### src/rtl/clk_div_prog.sv
// clk_div_prog: programmable multi-channel clock divider.
// One fast clock in, NUM_CH independent divided clocks plus matching
// single-cycle ticks (clock enables) out. Each channel's divisor is written
// into a shadow register and copied to the active register only at a period
// boundary (or sync), so a divisor change never produces a runt pulse.
//
// Ports:
//   clk_in   - fast input clock, all logic on its rising edge
//   reset_n  - asynchronous active-low reset
//   en       - per-channel run enable
//   sync     - restart all running channels in phase
//   wr_en    - divisor write strobe
//   wr_ch    - channel index for the write (out-of-range index is ignored)
//   wr_div   - new divisor value
//   clk_out  - divided clocks (registered)
//   tick     - one-cycle pulse coincident with each clk_out rising edge
//   pend     - shadow divisor differs from the active one

// Per-channel divider. High for floor(N/2) cycles, low for ceil(N/2).
module clk_div_ch #(
  parameter int CNT_W       = 8,
  parameter int DEFAULT_DIV = 4
) (
  input  logic             clk_in,
  input  logic             reset_n,
  input  logic             i_en,
  input  logic             i_sync,
  input  logic             i_wr,
  input  logic [CNT_W-1:0] i_wr_div,
  output logic             o_clk,
  output logic             o_tick,
  output logic             o_pend
);
  localparam logic [CNT_W-1:0] DEF = CNT_W'(DEFAULT_DIV);
  localparam logic [CNT_W-1:0] ONE = CNT_W'(1);
  localparam logic [CNT_W-1:0] TWO = CNT_W'(2);

  logic [CNT_W-1:0] r_shadow, r_active, r_cnt;
  logic             r_clk, r_tick;

  logic             w_run, w_bnd, w_sh_ok;
  logic [CNT_W-1:0] w_cnt_inc;

  // A divisor below 2 cannot form a period, so such a channel sits idle.
  assign w_run     = i_en && (r_active >= TWO);
  assign w_bnd     = (r_cnt == r_active - ONE);
  assign w_sh_ok   = (r_shadow >= TWO);
  assign w_cnt_inc = r_cnt + ONE;

  always_ff @(posedge clk_in or negedge reset_n) begin
    if (!reset_n) begin
      r_shadow <= DEF;
      r_active <= DEF;
      r_cnt    <= DEF - ONE;
      r_clk    <= 1'b0;
      r_tick   <= 1'b0;
    end else begin
      // Loads below read the pre-edge shadow, so a write on a boundary/sync
      // edge is picked up one period later.
      if (i_wr) r_shadow <= i_wr_div;

      if (!w_run) begin
        // Prime cnt to the last count so the first enabled edge is a boundary.
        r_active <= r_shadow;
        r_cnt    <= r_shadow - ONE;
        r_clk    <= 1'b0;
        r_tick   <= 1'b0;
      end else if (i_sync || w_bnd) begin
        // A sub-2 shadow lands in active here and the channel idles next edge.
        r_active <= r_shadow;
        r_cnt    <= '0;
        r_clk    <= w_sh_ok;
        r_tick   <= w_sh_ok;
      end else begin
        r_cnt    <= w_cnt_inc;
        r_clk    <= (w_cnt_inc < (r_active >> 1));
        r_tick   <= 1'b0;
      end
    end
  end

  assign o_clk  = r_clk;
  assign o_tick = r_tick;
  assign o_pend = (r_shadow != r_active);
endmodule

module clk_div_prog #(
  parameter int NUM_CH      = 2,
  parameter int CNT_W       = 8,
  parameter int DEFAULT_DIV = 4,
  parameter int CH_W        = (NUM_CH > 1) ? $clog2(NUM_CH) : 1
) (
  input  logic              clk_in,
  input  logic              reset_n,
  input  logic [NUM_CH-1:0] en,
  input  logic              sync,
  input  logic              wr_en,
  input  logic [CH_W-1:0]   wr_ch,
  input  logic [CNT_W-1:0]  wr_div,
  output logic [NUM_CH-1:0] clk_out,
  output logic [NUM_CH-1:0] tick,
  output logic [NUM_CH-1:0] pend
);
  logic [NUM_CH-1:0] w_wr;

  for (genvar c = 0; c < NUM_CH; c++) begin : g_ch
    // Indices >= NUM_CH match no channel, so those writes drop out here.
    assign w_wr[c] = wr_en && (wr_ch == CH_W'(c));

    clk_div_ch #(
      .CNT_W       (CNT_W),
      .DEFAULT_DIV (DEFAULT_DIV)
    ) u_ch (
      .clk_in   (clk_in),
      .reset_n  (reset_n),
      .i_en     (en[c]),
      .i_sync   (sync),
      .i_wr     (w_wr[c]),
      .i_wr_div (wr_div),
      .o_clk    (clk_out[c]),
      .o_tick   (tick[c]),
      .o_pend   (pend[c])
    );
  end
endmodule

### config.mk
export PLATFORM = ihp-sg13g2
export DESIGN_NAME = clk_div_prog
export DESIGN_NICKNAME = d
export VERILOG_FILES = /design/src/rtl/clk_div_prog.sv
export SDC_FILE = /design/constraint.sdc
export NUM_CORES = 1
export LEC_CHECK = 0
export ABC_AREA = 1
export BUFFER_PORTS_ARGS = -buffer_cell sg13g2_buf_2
export CORE_ASPECT_RATIO = 0.9
export CORE_MARGIN = 25
export CORE_UTILIZATION = 49
export CTS_BUF_LIST = sg13g2_buf_4 sg13g2_buf_8 sg13g2_buf_16
export CTS_CLUSTER_DIAMETER = 30
export DETAILED_ROUTE_END_ITERATION = 12
export PLACE_DENSITY = 0.78
export SLEW_MARGIN = 40
export SYNTH_ARGS = -nofsm -noshare
export SYNTH_HDL_FRONTEND = slang
export SYNTH_HIERARCHICAL = 1
export SYNTH_SLANG_ARGS = --single-unit
### constraint.sdc
create_clock -name clk_in -period 1.4 [get_ports clk_in]
set_input_delay 0.21 -clock clk_in [delete_from_list [all_inputs] [get_ports clk_in]]
set_output_delay 0.21 -clock clk_in [all_outputs]
set_load 0.01 [all_outputs]
### ihp-sg13g2_excerpts/config.mk
# Excerpt of ihp-sg13g2/config.mk
# The design's config.mk overrides what is set with ?=.
export DONT_USE_CELLS += \
sg13g2_lgcp_1 \
sg13g2_sighold \
sg13g2_slgcp_1 \
sg13g2_dfrbp_2
export MIN_ROUTING_LAYER    ?= Metal2
export MAX_ROUTING_LAYER    ?= Metal5
### ihp-sg13g2_excerpts/tech.lef
# Excerpt of ihp-sg13g2/lef/sg13g2_tech.lef
LAYER Metal1
  TYPE ROUTING ;
  DIRECTION HORIZONTAL ;
  PITCH 0.42 ;
  WIDTH 0.16 ;
END Metal1
LAYER Metal2
  TYPE ROUTING ;
  DIRECTION VERTICAL ;
  PITCH 0.48 ;
  WIDTH 0.20 ;
END Metal2
LAYER Metal3
  TYPE ROUTING ;
  DIRECTION HORIZONTAL ;
  PITCH 0.42 ;
  WIDTH 0.20 ;
END Metal3
LAYER Metal4
  TYPE ROUTING ;
  DIRECTION VERTICAL ;
  PITCH 0.48 ;
  WIDTH 0.20 ;
END Metal4
LAYER Metal5
  TYPE ROUTING ;
  DIRECTION HORIZONTAL ;
  PITCH 0.42 ;
  WIDTH 0.20 ;
END Metal5
# Excerpt of ihp-sg13g2/lef/sg13g2_stdcell.lef
SITE CoreSite
  CLASS CORE ;
  SIZE 0.48 BY 3.78 ;
END CoreSite
### ihp-sg13g2_excerpts/setRC.tcl
# Excerpt of ihp-sg13g2/setRC.tcl
# kohm/um and pF/um, for estimates until the routed wires are extracted.
set_layer_rc -layer Metal2 -resistance 2.53519E-03 -capacitance 1.69121E-04
set_layer_rc -layer Metal3 -resistance 1.54329E-03 -capacitance 1.82832E-04
set_layer_rc -layer Metal4 -resistance 6.31424E-04 -capacitance 1.66454E-04
set_layer_rc -layer Metal5 -resistance 6.84051E-04 -capacitance 8.57431E-05
set_wire_rc -signal -resistance 2.07259E-03 -capacitance 1.73072E-04
set_wire_rc -clock -resistance 2.48603E-03 -capacitance 1.44812E-04
### ihp-sg13g2_excerpts/cells.lib
/* Parts of the Liberty data used for synthesis and timing (excerpt, values as in the source). It
   holds, for a selection of cell families, the type with the most total area after synthesis of run
   1. Some cells of the worst setup path after synthesis of run 1 are included. Delay tables are
   given for some arcs of that path. Other cells, attributes and tables are omitted. */
/* ihp-sg13g2/lib/sg13g2_stdcell_typ_1p20V_25C.lib */
library (sg13g2_stdcell_typ_1p20V_25C) {
  delay_model : table_lookup;
  capacitive_load_unit (1,pf);
  leakage_power_unit : "1pW";
  time_unit : "1ns";
  voltage_unit : "1V";
  nom_temperature : 25;
  nom_voltage : 1.2;
  operating_conditions (sg13g2_stdcell_typ_1p20V_25C) {
    process : 1;
    temperature : 25;
    voltage : 1.2;
  }
  lu_table_template (TIMING_DELAY_7x7ds1) {
    variable_1 : input_net_transition;
    variable_2 : total_output_net_capacitance;
  }
  cell (sg13g2_buf_4) {
    area : 14.5152;
    pin (X) {
      direction : "output";
      function : "A";
      max_capacitance : 1.2;
      timing () {
        related_pin : "A";
        timing_sense : positive_unate;
        timing_type : combinational;
        cell_rise (TIMING_DELAY_7x7ds1) {
          index_1 ("0.0186, 0.0966, 0.174, 0.3294, 0.6408, 1.263, 2.5074");
          index_2 ("0.001, 0.0936, 0.156, 0.2592, 0.432, 0.72, 1.2");
          values ( \
            "0.0708627, 0.146472, 0.190494, 0.262318, 0.382614, 0.582578, 0.915767", \
            "0.112562, 0.189354, 0.233147, 0.305124, 0.425221, 0.625319, 0.958699", \
            "0.142069, 0.221334, 0.264958, 0.336668, 0.456993, 0.657009, 0.989728", \
            "0.186016, 0.270647, 0.313167, 0.384914, 0.504516, 0.704125, 1.03711", \
            "0.250398, 0.343617, 0.387176, 0.458528, 0.576566, 0.774763, 1.10751", \
            "0.343592, 0.452729, 0.497676, 0.567669, 0.685707, 0.882699, 1.21466", \
            "0.476174, 0.609273, 0.659483, 0.731131, 0.84833, 1.04444, 1.3752" \
          );
        }
      }
    }
    pin (A) {
      direction : "input";
      capacitance : 0.00370215;
    }
  }
  cell (sg13g2_dfrbpq_1) {
    area : 48.9888;
    cell_leakage_power : 510.516;
    pin (Q) {
      direction : "output";
      function : "IQ";
      max_capacitance : 0.3;
      timing () {
        related_pin : "CLK";
        timing_sense : non_unate;
        timing_type : rising_edge;
        cell_fall (TIMING_DELAY_7x7ds1) {
          index_1 ("0.0186, 0.0966, 0.174, 0.3294, 0.6408, 1.263, 2.5074");
          index_2 ("0.001, 0.0234, 0.039, 0.0648, 0.108, 0.18, 0.3");
          values ( \
            "0.154285, 0.209118, 0.243731, 0.300859, 0.396453, 0.555453, 0.820278", \
            "0.191894, 0.246853, 0.281603, 0.338701, 0.434144, 0.593605, 0.857955", \
            "0.217177, 0.272107, 0.306819, 0.363899, 0.459339, 0.618299, 0.883161", \
            "0.253708, 0.308658, 0.343414, 0.400468, 0.495945, 0.654813, 0.919667", \
            "0.304544, 0.359502, 0.394272, 0.451322, 0.546755, 0.705678, 0.97054", \
            "0.373717, 0.428682, 0.463415, 0.520528, 0.615938, 0.774976, 1.03977", \
            "0.460282, 0.51517, 0.549932, 0.607023, 0.702482, 0.861511, 1.12629" \
          );
        }
      }
    }
    pin (CLK) {
      direction : "input";
      capacitance : 0.00276968;
    }
    pin (D) {
      direction : "input";
      capacitance : 0.00141962;
    }
    pin (RESET_B) {
      direction : "input";
      capacitance : 0.00508666;
    }
    ff (IQ,IQN) {
      clear : "RESET_B'";
      clocked_on : "CLK";
      next_state : "D";
    }
  }
  cell (sg13g2_inv_1) {
    area : 5.4432;
    cell_leakage_power : 63.0032;
    pin (Y) {
      direction : "output";
      function : "!(A)";
      max_capacitance : 0.3;
    }
    pin (A) {
      direction : "input";
      capacitance : 0.00286745;
    }
  }
  cell (sg13g2_nand2_1) {
    area : 7.2576;
    cell_leakage_power : 81.2456;
    pin (Y) {
      direction : "output";
      function : "!(A*B)";
      max_capacitance : 0.3;
    }
    pin (A) {
      direction : "input";
      capacitance : 0.00288593;
    }
    pin (B) {
      direction : "input";
      capacitance : 0.00297812;
    }
  }
  cell (sg13g2_nand2_2) {
    area : 10.8864;
    pin (Y) {
      direction : "output";
      function : "!(A*B)";
      max_capacitance : 0.6;
      timing () {
        related_pin : "A";
        timing_sense : negative_unate;
        timing_type : combinational;
        cell_fall (TIMING_DELAY_7x7ds1) {
          index_1 ("0.0186, 0.0966, 0.174, 0.3294, 0.6408, 1.263, 2.5074");
          index_2 ("0.001, 0.0468, 0.078, 0.1296, 0.216, 0.36, 0.6");
          values ( \
            "0.027759, 0.128487, 0.194985, 0.3049, 0.488909, 0.795165, 1.30555", \
            "0.0486642, 0.169885, 0.237191, 0.347275, 0.531201, 0.837848, 1.34838", \
            "0.0604594, 0.205843, 0.277278, 0.388975, 0.572965, 0.879277, 1.39052", \
            "0.0763355, 0.262417, 0.345925, 0.467489, 0.655471, 0.962134, 1.4726", \
            "0.099341, 0.346731, 0.452737, 0.598365, 0.809961, 1.12933, 1.64114", \
            "0.131764, 0.467953, 0.607116, 0.796369, 1.05556, 1.42464, 1.97195", \
            "0.178595, 0.631576, 0.82412, 1.07624, 1.41814, 1.88283, 2.53313" \
          );
        }
      }
    }
    pin (A) {
      direction : "input";
      capacitance : 0.00559162;
    }
    pin (B) {
      direction : "input";
      capacitance : 0.00571313;
    }
  }
  cell (sg13g2_nor2_1) {
    area : 7.2576;
    cell_leakage_power : 82.9235;
    pin (Y) {
      direction : "output";
      function : "!(A+B)";
      max_capacitance : 0.3;
    }
    pin (A) {
      direction : "input";
      capacitance : 0.00304068;
    }
    pin (B) {
      direction : "input";
      capacitance : 0.00291906;
    }
  }
}
-- Use of the excerpt's cells after synthesis of run 1
- cells by type (library cell ; count ; total area (um2)):
    dfrbpq_1 ; 52 ; 2547.4
    nand2_1 ; 148 ; 1074.1
    inv_1 ; 62 ; 337.5
    nor2_1 ; 46 ; 333.8
    nand2_2 ; 5 ; 54.4
    buf_4 ; 2 ; 29.0
    types not in the excerpt (17) ; 179 ; 1901.4
    total ; 494 ; 6277.7

-- Worst setup path after synthesis of run 1, arc by arc
OpenSTA, ideal clock, no wires.
- path kind: flip-flop to flip-flop
- clock arrival at the launching flip-flop: 0.0000 ns
- arcs (library cell ; timing arc ; edge in and out ; input transition (ns) ; load (pF) ; arc delay (ns) ; arrival at the output (ns)):
    dfrbpq_1 ; CLK->Q ; rise->fall ; 0.0000 ; 0.0252 ; 0.2042 ; 0.2042
    nor2_2 ; A->Y ; fall->rise ; 0.0842 ; 0.0139 ; 0.1009 ; 0.3051
    nand3_1 ; A->Y ; rise->fall ; 0.0823 ; 0.0141 ; 0.1497 ; 0.4548
    nor2_2 ; B->Y ; fall->rise ; 0.1434 ; 0.0086 ; 0.0893 ; 0.5441
    nand2_2 ; A->Y ; rise->fall ; 0.0740 ; 0.0112 ; 0.0682 ; 0.6123
    nand2_1 ; A->Y ; fall->rise ; 0.0544 ; 0.0051 ; 0.0459 ; 0.6582
    xnor2_1 ; B->Y ; rise->fall ; 0.0379 ; 0.0058 ; 0.0693 ; 0.7276
    nor2_2 ; A->Y ; fall->rise ; 0.0569 ; 0.0087 ; 0.0750 ; 0.8025
    nand2_2 ; A->Y ; rise->fall ; 0.0583 ; 0.0284 ; 0.1049 ; 0.9074
    nand3_1 ; A->Y ; fall->rise ; 0.0986 ; 0.0039 ; 0.0603 ; 0.9677
    buf_4 ; A->X ; rise->rise ; 0.0533 ; 0.0294 ; 0.1128 ; 1.0805
    nand2_1 ; A->Y ; rise->fall ; 0.0472 ; 0.0028 ; 0.0468 ; 1.1273
    nand2_1 ; A->Y ; fall->rise ; 0.0372 ; 0.0014 ; 0.0290 ; 1.1563
- arrival time: 1.1563 ns
- data required time: 1.2804 ns
- setup slack: 0.1241 ns

==> flow_summary.toml, run 1 <==
[status]
status = "finished, final reports clean"

[logic_synthesis]
ys_top_cells_by_area = "dfrbpq_1, nand2_1, inv_1, nor2_1, nand3_1"
netlist.area_leader.share_pct = 40.6
synth.distinct_cells = 23
syn_avg_cell_area_um2 = 12.7
syn_inst = 494
synth_area_um2 = 6280
synth_area_leader_cell = "dfrbpq_1"
ys_ff_latch = 52
synth_nets = 509
synth_seq_area_share_pct = 40.6
synth_warnings = 5

[power_and_ir_drop]
seqPwrFrac_pct = 59.2
power_mw = 4.12
p_leak_nw = 366
peakVddDrop_v = 0.00558
p_sw_share_pct = 27.5
pwr-share-comb_pct = 26.9
switchingPower_mw = 1.13
p_per_area_nw_per_um2 = 572
pwr-share-clk_pct = 13.9
intPower_mw = 2.99

[final_layout]
area_growth_pct = 14.8
final-seq-area_um2 = 2560
insertedDiodeCount = 0
stdcell_area_um2 = 7210
n_fill_cell = 706
stdcell_count = 582
final_cell_mix = "nand2_1, inv_1, dfrbpq_1"
final_nets = 595
utilization_pct = 57.4
final_layout_size_suffix_gt1_share_pct = 18.0
mostFrequentLayoutCell = "nand2_1"
multi_input_area_um2 = 3410

[critical_path]
cp_cell_sequence = "nor2_2 > buf_1 > nand2_2 > nand2_1 > nand2_1 > nand2_1 > nand2_1 > nor2_1 > nand2_1 > nor2_2 > nand2_2 > nand3_1 > buf_2 > nand2_2 > nand2_1"
crit_fanout = 3
path_delay_family = "simple AND/OR/NAND/NOR gates"
crit_arrival_ns = 1.51
crit_top_cell = "nand2_1"
cp_slowest_cell = "dfrbpq_2"
cpPeakStageDelay_ns = 0.20
worst_setup_path_end_kind = "register"
critPathKind = "register to register"
path_buf_inv = 2
cp-start-kind = "register"
crit_required_ns = 1.52

[cts]
numCtsBuffers = 9
cts.sinks = 52
cts_root_buf = "buf_4"
ctsLongestPathBuffers = 2
clock_latency_ns = 0.24
path_clk_slew_ns = 0.05
ctsHtreeMaxLevel = 3
cts_tree = "built"
hold_buffers = 0

[drt]
wl_per_cell_um = 20.5
drc = 0
ant_nets = 0
dr.pass1.iters = 4
num_vias = 3398
dr.first_iter.drc_count = 201
via_per_inst = 5.84
wl_um = 12000

[global_route]
grtUsageTotal_pct = 6.17
grt_pass1_wl_um = 19500
grt_pass1_vias = 3322
grt.overflow.total = 0
grt_max_degree = 9
antenna_found_initial = 0

[timing]
period_needed_ns = 1.39
finalCritPeriodShare_pct = 99.3
drv_fanout = 0
slew_viol_final = 0
timing.final.hold_violations = 0
hold_slack_ns = 0.121
slew_headroom_pct = 91.7
skew_ns = 0.00626
setup_violations = 0
timing.fmax_ghz = 0.719
rsz0062_at_grt = "true"
worst_pin_slew_ns = 0.208

[die]
start_util_pct = 50.0
pin_count = 21
dieArea_um2 = 26600
row_count = 28
core_um2 = 12500
die_x_um = 169
fp.dieH_um = 157
tapCellCount = 0

[place]
place_congestion = 0.514
hpwl_um = 9420
placed_area_um2 = 6810
io_buffers = 20
dp.cells = 559

[hold_path]
hold_class = "primary input to register"

[job]
maxCapViolations = 0
[synth_stat cells]
library cell    n
nand2_2         5
dfrbpq_1       52
nor4_1          6
xnor2_1        20
a21oi_1        10
nand2_1       148
nor2_1         46
nor3_1          4
a22oi_1         2
xor2_1         16
buf_4           2
a21oi_2         4
nand3_1        32
buf_2           2
o21ai_1        28
nor2_2          7
nor2b_1         8
inv_2           4
and2_1          2
nand4_1        26
inv_1          62
buf_1           4
nand2b_1        4
[path summary, 6_finish.rpt]
kind                                                from                        to  slack [ns]  cells past startpoint
worst min register to register  g_ch[1].u_ch/r_shadow[7]  g_ch[1].u_ch/r_active[7]        0.33                      2
worst max-delay path            g_ch[0].u_ch/r_active[0]  g_ch[0].u_ch/r_active[7]       0.009                     15
worst max register to register  g_ch[0].u_ch/r_active[0]  g_ch[0].u_ch/r_active[7]       0.009                     15
min in group asynchronous                        reset_n        g_ch[1].u_ch/o_clk        0.20                      1
worst min-delay path                           wr_div[2]  g_ch[0].u_ch/r_shadow[2]        0.12                      2
max in group asynchronous                        reset_n     g_ch[0].u_ch/r_cnt[0]        0.78                      3
[logic make-up (layout without fill, tap and decap cells)]
kind of cell	after synthesis	in the layout	synth area share, %
simple gates	288	288	37.3
flops	52	52	40.6
xor+xnor	36	36	8.32
compound gates	44	44	6.76
buf+inv	74	162	7.05
[routing by layer]
metal   vias up  track usage (%)  wire, um
Metal5        -                0         0
Metal1     1790                -         -
Metal4        0                0       466
Metal3       94             9.81      5390
Metal2     1514             15.6      6100
[power groups by stage]
| stage | Clock [mW] | Sequential (mW) | Combinational (mW) |
|---|---|---|---|
| CTS | 0.583 | 2.42 | 1.03 |
| global placement | 0 | 2.44 | 0.981 |
| detailed placement | 0 | 2.45 | 1.01 |
| finish | 0.573 | 2.44 | 1.11 |
| global route | 0.643 | 2.46 | 1.24 |
| floorplan | 0 | 2.44 | 0.699 |
[sequential cells by signal, summed over array words and instances (netlist names)]
register / flops
g_ch.u_ch/r_active: 16
g_ch.u_ch/r_cnt: 16
g_ch.u_ch/r_shadow: 16
g_ch.u_ch/o_clk: 2
g_ch.u_ch/o_tick: 2
[what timing repair did]
action,CTS,global route
pin swaps,2,15
setup buffers,1,10
gates resized for setup,3,51
setup endpoints to repair,14,33
[through the flow]
stage	TNS [ns]	worst slack, ns
finish	0	0.00911
global route	-1.05	-0.0939
CTS	0	0.00957
detailed placement	-0.00222	-0.00222
global placement	0	0.0694
floorplan	0	0.124
[area by class of cell]
class                           instances  share of cell area (%)
Multi-Input combinational cell        368                    47.4
Sequential cell                        52                    35.5
Timing Repair Buffer                   83                    9.94
Inverter                               66                    5.08
Clock buffer                            9                    1.81
Clock inverter                          4                   0.302
Power figures use the tool's default switching activity.
==> run 2, diff against run 1 <==
- clock period: 1.4 -> 1.2 ns (I/O delays scaled with it)
==> flow_summary.toml, run 2 (synthesized netlist as in run 1, its figures left out) <==
[status]
status = "finished, violations left"
violations = "setup timing"

[die]
pin_count = 21
dieArea_um2 = 26600
die_x_um = 169
row_count = 28
fp.dieH_um = 157
start_util_pct = 50.0
core_um2 = 12500
tapCellCount = 0

[timing]
setup_ws_ns = -0.147
hold_slack_ns = 0.0793
slew_viol_final = 0
timing.fmax_ghz = 0.742
timing.final.hold_violations = 0
rsz0062_at_grt = "true"
setup_violations = 38
drv_fanout = 0
worst_pin_slew_ns = 0.244
finalCritPeriodShare_pct = 112
skew_ns = 0.00919
period_needed_ns = 1.35
slew_headroom_pct = 90.3

[power_and_ir_drop]
p_leak_nw = 355
peakVddDrop_v = 0.00788
p_per_area_nw_per_um2 = 652

[place]
place_congestion = 0.498
placed_area_um2 = 7140
dp.cells = 597
dp_slack_ns = -0.134
hpwl_um = 9960
io_buffers = 20

[drt]
wl_per_cell_um = 20.4
drc = 0
top_signal_layer_used = "Metal4"
wl_metal3_um = 5550
ant_nets = 0
wl_um = 12700
dr.first_iter.drc_count = 254
via_per_inst = 5.70
drt-metal2-wl_um = 6600
wl_metal4_um = 516
dr.pass1.iters = 4
num_vias = 3534

[cts]
ctsLongestPathBuffers = 2
cts.sinks = 52
numCtsBuffers = 9
ctsHtreeMaxLevel = 3
clock_latency_ns = 0.25
path_clk_slew_ns = 0.05
cts_root_buf = "buf_4"
cts_tree = "built"

[final_layout]
utilization_pct = 60.5
stdcell_area_um2 = 7590
mostFrequentLayoutCell = "nand2_1"
reg_top3 = "g_ch.u_ch/r_active (16), g_ch.u_ch/r_cnt (16), g_ch.u_ch/r_shadow (16)"
final_nets = 632
n_fill_cell = 668
area_growth_pct = 20.9
final_layout_size_suffix_gt1_share_pct = 19.2
final_cell_mix = "nand2_1, inv_1, buf_1"
stdcell_count = 620
insertedDiodeCount = 0

[global_route]
grt_pass1_vias = 3527
antenna_found_initial = 0
grtUsageTotal_pct = 6.66
grt_pass1_wl_um = 20800
grt_max_degree = 9
grt.overflow.total = 0

[critical_path]
cp-start-kind = "register"
worst_setup_path_end_kind = "register"
crit_arrival_ns = 1.48
r2r_start = "g_ch[1].u_ch/r_active[0]"
r2r_end = "g_ch[1].u_ch/r_active[3]"
crit_fanout = 7
r2r_cells = 12
crit_required_ns = 1.33
rrSetupSlack_ns = -0.15
critPathKind = "register to register"

[hold_path]
hold_end = "g_ch[1].u_ch/r_shadow[2]"
min_path_cells = 2
hold_class = "primary input to register"
hold_start = "wr_div[2]"

[job]
maxCapViolations = 0
## run 2: worst max-delay path by stage
stage	cells past startpoint	end	slack [ns]	from
5_1_grt	12	g_ch[1].u_ch/r_cnt[0]	-0.25	g_ch[1].u_ch/r_active[0]
4_1_cts	15	g_ch[1].u_ch/r_active[0]	-0.11	g_ch[1].u_ch/r_active[0]
2_1_floorplan	12	g_ch[0].u_ch/r_active[4]	-0.05	g_ch[0].u_ch/r_active[0]
3_5_place_dp	12	g_ch[1].u_ch/r_active[3]	-0.13	g_ch[1].u_ch/r_active[0]
6_report	12	g_ch[1].u_ch/r_active[3]	-0.15	g_ch[1].u_ch/r_active[0]
3_3_place_gp	15	g_ch[1].u_ch/o_clk	-0.1	g_ch[1].u_ch/r_active[0]
## run 2: layout make-up
| cell class | count | area (um2) | area share (%) |
|---|---|---|---|
| Sequential cell | 52 | 2560 | 33.7 |
| Inverter | 66 | 367 | 4.83 |
| Clock buffer | 9 | 131 | 1.72 |
| Clock inverter | 5 | 27.2 | 0.359 |
| Timing Repair Buffer | 120 | 1090 | 14.4 |
| Multi-Input combinational cell | 368 | 3410 | 45.0 |
## run 2: power by group
| part | switching, mW | internal (mW) |
|---|---|---|
| combinational | 0.803 | 0.629 |
| sequential | 0.172 | 2.66 |
| clock | 0.399 | 0.289 |
## run 2: critical path, cell delays in order, from the launching register on
cell      delay, ns
dfrbpq_2       0.20
nor2_2         0.06
buf_2          0.09
nand4_1        0.16
nand2_1        0.08
xnor2_1        0.10
nand2_1        0.08
nor2_2         0.08
nand2_2        0.07
nand3_1        0.07
buf_4          0.13
nand2_1        0.07
nand2_1        0.04
## run 2: what timing repair did
item / in CTS / in global routing
pin swaps: 15 / 21
endpoints found under the setup margin: 38 / 38
setup buffers: 3 / 7
resized for setup: 30 / 23
hold buffers: 0 / 0
## run 2: through the flow
stage / TNS, ns / power, mW
after floorplan: -1.13 / 3.68
after global placement: -1.54 / 4.09
after detailed placement: -2.88 / 4.14
after CTS: -2.75 / 4.89
after global routing: -7.31 / 5.21
final: -3.95 / 4.95
## run 2: layer usage
metal / vias up / global-route usage [%]
Metal5: - / 0
Metal4: 0 / 0.208
Metal3: 103 / 10.3
Metal2: 1562 / 16.9
Metal1: 1869 / -
==> run 3, diff against run 2 <==
- ABC_AREA: 1 -> unset
- CAP_MARGIN: unset -> 0
==> flow_summary.toml, run 3 <==
[power_and_ir_drop]
p_per_area_nw_per_um2 = 689
power_mw = 5.22
peakVddDrop_v = 0.00692
p_leak_nw = 376

[timing]
setup_ws_ns = -0.143
setup_violations = 37
timing.final.hold_violations = 0
period_needed_ns = 1.34
drv_fanout = 0
finalCritPeriodShare_pct = 112
slew_headroom_pct = 88.1
worst_pin_slew_ns = 0.300
timing.fmax_ghz = 0.745
skew_ns = 0.00586
rsz0062_at_grt = "true"
slew_viol_final = 0

[place]
dp.cells = 471
io_buffers = 20
hpwl_um = 9120
place_congestion = 0.495
dp_slack_ns = -0.232

[die]
pin_count = 21
start_util_pct = 50.6
core_um2 = 12700
tapCellCount = 0
die_x_um = 171
row_count = 28
dieArea_um2 = 27100
fp.dieH_um = 159

[status]
status = "finished, violations left"
violations = "setup timing"

[global_route]
grt_pass1_wl_um = 18900
antenna_found_initial = 0
grt_pass1_vias = 3080
grt.overflow.total = 0
grtUsageTotal_pct = 6.01
grt_max_degree = 9

[cts]
numCtsBuffers = 9
path_clk_slew_ns = 0.06
ctsLongestPathBuffers = 2
cts_root_buf = "buf_4"
cts_tree = "built"
cts.sinks = 52
clock_latency_ns = 0.24
ctsHtreeMaxLevel = 3
hold_buffers = 0

[hold_path]
min_path_cells = 2
hold_class = "primary input to register"
hold_start = "wr_div[2]"
hold_end = "g_ch[1].u_ch/r_shadow[2]"

[final_layout]
reg_top3 = "g_ch.u_ch/r_active (16), g_ch.u_ch/r_cnt (16), g_ch.u_ch/r_shadow (16)"
n_fill_cell = 621
final_nets = 513
area_growth_pct = 17.9
stdcell_count = 503
insertedDiodeCount = 0
mostFrequentLayoutCell = "buf_1"
final_cell_mix = "buf_1, buf_2, dfrbpq_1"
utilization_pct = 59.6
final_layout_size_suffix_gt1_share_pct = 24.1

[drt]
via_per_inst = 6.25
drc = 0
top_signal_layer_used = "Metal4"
num_vias = 3144
dr.pass1.iters = 4
wl_um = 12400
dr.first_iter.drc_count = 216
wl_metal4_um = 653
drt-metal2-wl_um = 6390
wl_per_cell_um = 24.6
ant_nets = 0
wl_metal3_um = 5330

[critical_path]
crit_required_ns = 1.33
r2r_start = "g_ch[0].u_ch/r_active[3]"
worst_setup_path_end_kind = "register"
crit_fanout = 4
rrSetupSlack_ns = -0.14
cpPeakStageDelay_ns = 0.22
cp_slowest_cell = "dfrbpq_2"
r2r_cells = 8
crit_arrival_ns = 1.47
path_delay_family = "simple AND/OR/NAND/NOR gates"
cp_cell_sequence = "xor2_1 > and4_1 > a221oi_1 > nor4_2 > a21oi_2 > buf_2 > buf_8 > mux2_2"
r2r_end = "g_ch[0].u_ch/r_active[6]"
path_buf_inv = 2
critPathKind = "register to register"
cp-start-kind = "register"

[logic_synthesis]
netlist.area_leader.share_pct = 39.6
synth.most_common_cell = "dfrbpq_1"
synth_area_um2 = 6430
synth_nets = 395
synth.distinct_cells = 34
syn_inst = 380
synthTopCellsByCount = "dfrbpq_1, xnor2_1, o21ai_1, xor2_1, inv_1"
synth_area_leader_cell = "dfrbpq_1"
ys_ff_latch = 52
synth_warnings = 5
synth_seq_area_share_pct = 39.6
ys_top_cells_by_area = "dfrbpq_1, xnor2_1, xor2_1, mux2_1, o21ai_1"
syn_avg_cell_area_um2 = 16.9
synth-main-ff-cell = "dfrbpq_1"

[job]
maxCapViolations = 0
[run 3: cell count changes in the layout (fill, tap and decap cells not counted), sizes merged, moves of 8 or more]
cell    delta
nand2    -135
inv       -44
nor2      -37
mux2      +28
nand4     -26
nand3     -24
buf       +17
a22oi     +14
nand2b    +14
xor2      +12
a221oi    +10
xnor2     +10
or2        +8
[run 3: worst max path at each step]
stage	start	to	slack, ns	depth (start not counted)
final	g_ch[0].u_ch/r_active[3]	g_ch[0].u_ch/r_active[6]	-0.14	8
after global routing	g_ch[1].u_ch/r_active[3]	g_ch[1].u_ch/r_cnt[2]	-0.22	9
after CTS	g_ch[1].u_ch/r_active[3]	g_ch[1].u_ch/r_active[0]	-0.12	8
after detailed placement	g_ch[1].u_ch/r_active[1]	g_ch[1].u_ch/r_active[6]	-0.23	7
after global placement	g_ch[1].u_ch/r_active[1]	g_ch[1].u_ch/r_active[6]	-0.21	7
after floorplan	g_ch[0].u_ch/r_cnt[3]	g_ch[0].u_ch/o_clk	-0.02	9
[run 3: power by group]
| part | switching (mW) | internal, mW |
|---|---|---|
| sequential | 0.216 | 2.69 |
| combinational | 0.781 | 0.826 |
| clock | 0.408 | 0.295 |
[run 3: timing repair]
action                     in CTS  in global routing
hold endpoints to repair        0                  0
setup endpoints to repair      37                 38
setup buffers                  10                  9
pin swaps                      15                 12
resized for setup              34                 20
[run 3: per-layer routing]
metal,global-route usage [%],up-vias
Metal5,0,-
Metal3,9.46,116
Metal2,14.9,1428
Metal4,0.227,0
Metal1,-,1600
[run 3: cell type report]
type,count,area [um2],share of cell area (%)
multi-input cells,278,3440,45.5
flip-flops and latches,52,2580,34.0
repair buffers,137,1280,16.9
clock buffers,9,131,1.72
inverters,20,109,1.44
clock inverters,7,38.1,0.503
[run 3: cell families (layout without fill, tap and decap cells)]
kind of cell	after synthesis	count (layout)	share of synthesized area [%]
AO/OA/AOI/OAI	70	70	11.5
buffers and inverters	50	173	8.87
flip-flops	52	52	39.6
XOR/XNOR	58	58	13.1
multiplexers	28	28	8.24
AND/OR/NAND/NOR	122	122	18.7
[run 3: per-stage QoR]
stage	hold slack, ns	setup TNS, ns	instance area [um2]
after global routing	0.0650	-6.60	7580
final	0.0884	-3.44	7580
after detailed placement	0.327	-4.65	7000
after global placement	0.326	-3.20	7000
after floorplan	0.252	-0.101	6430
after CTS	0.0820	-2.76	7380
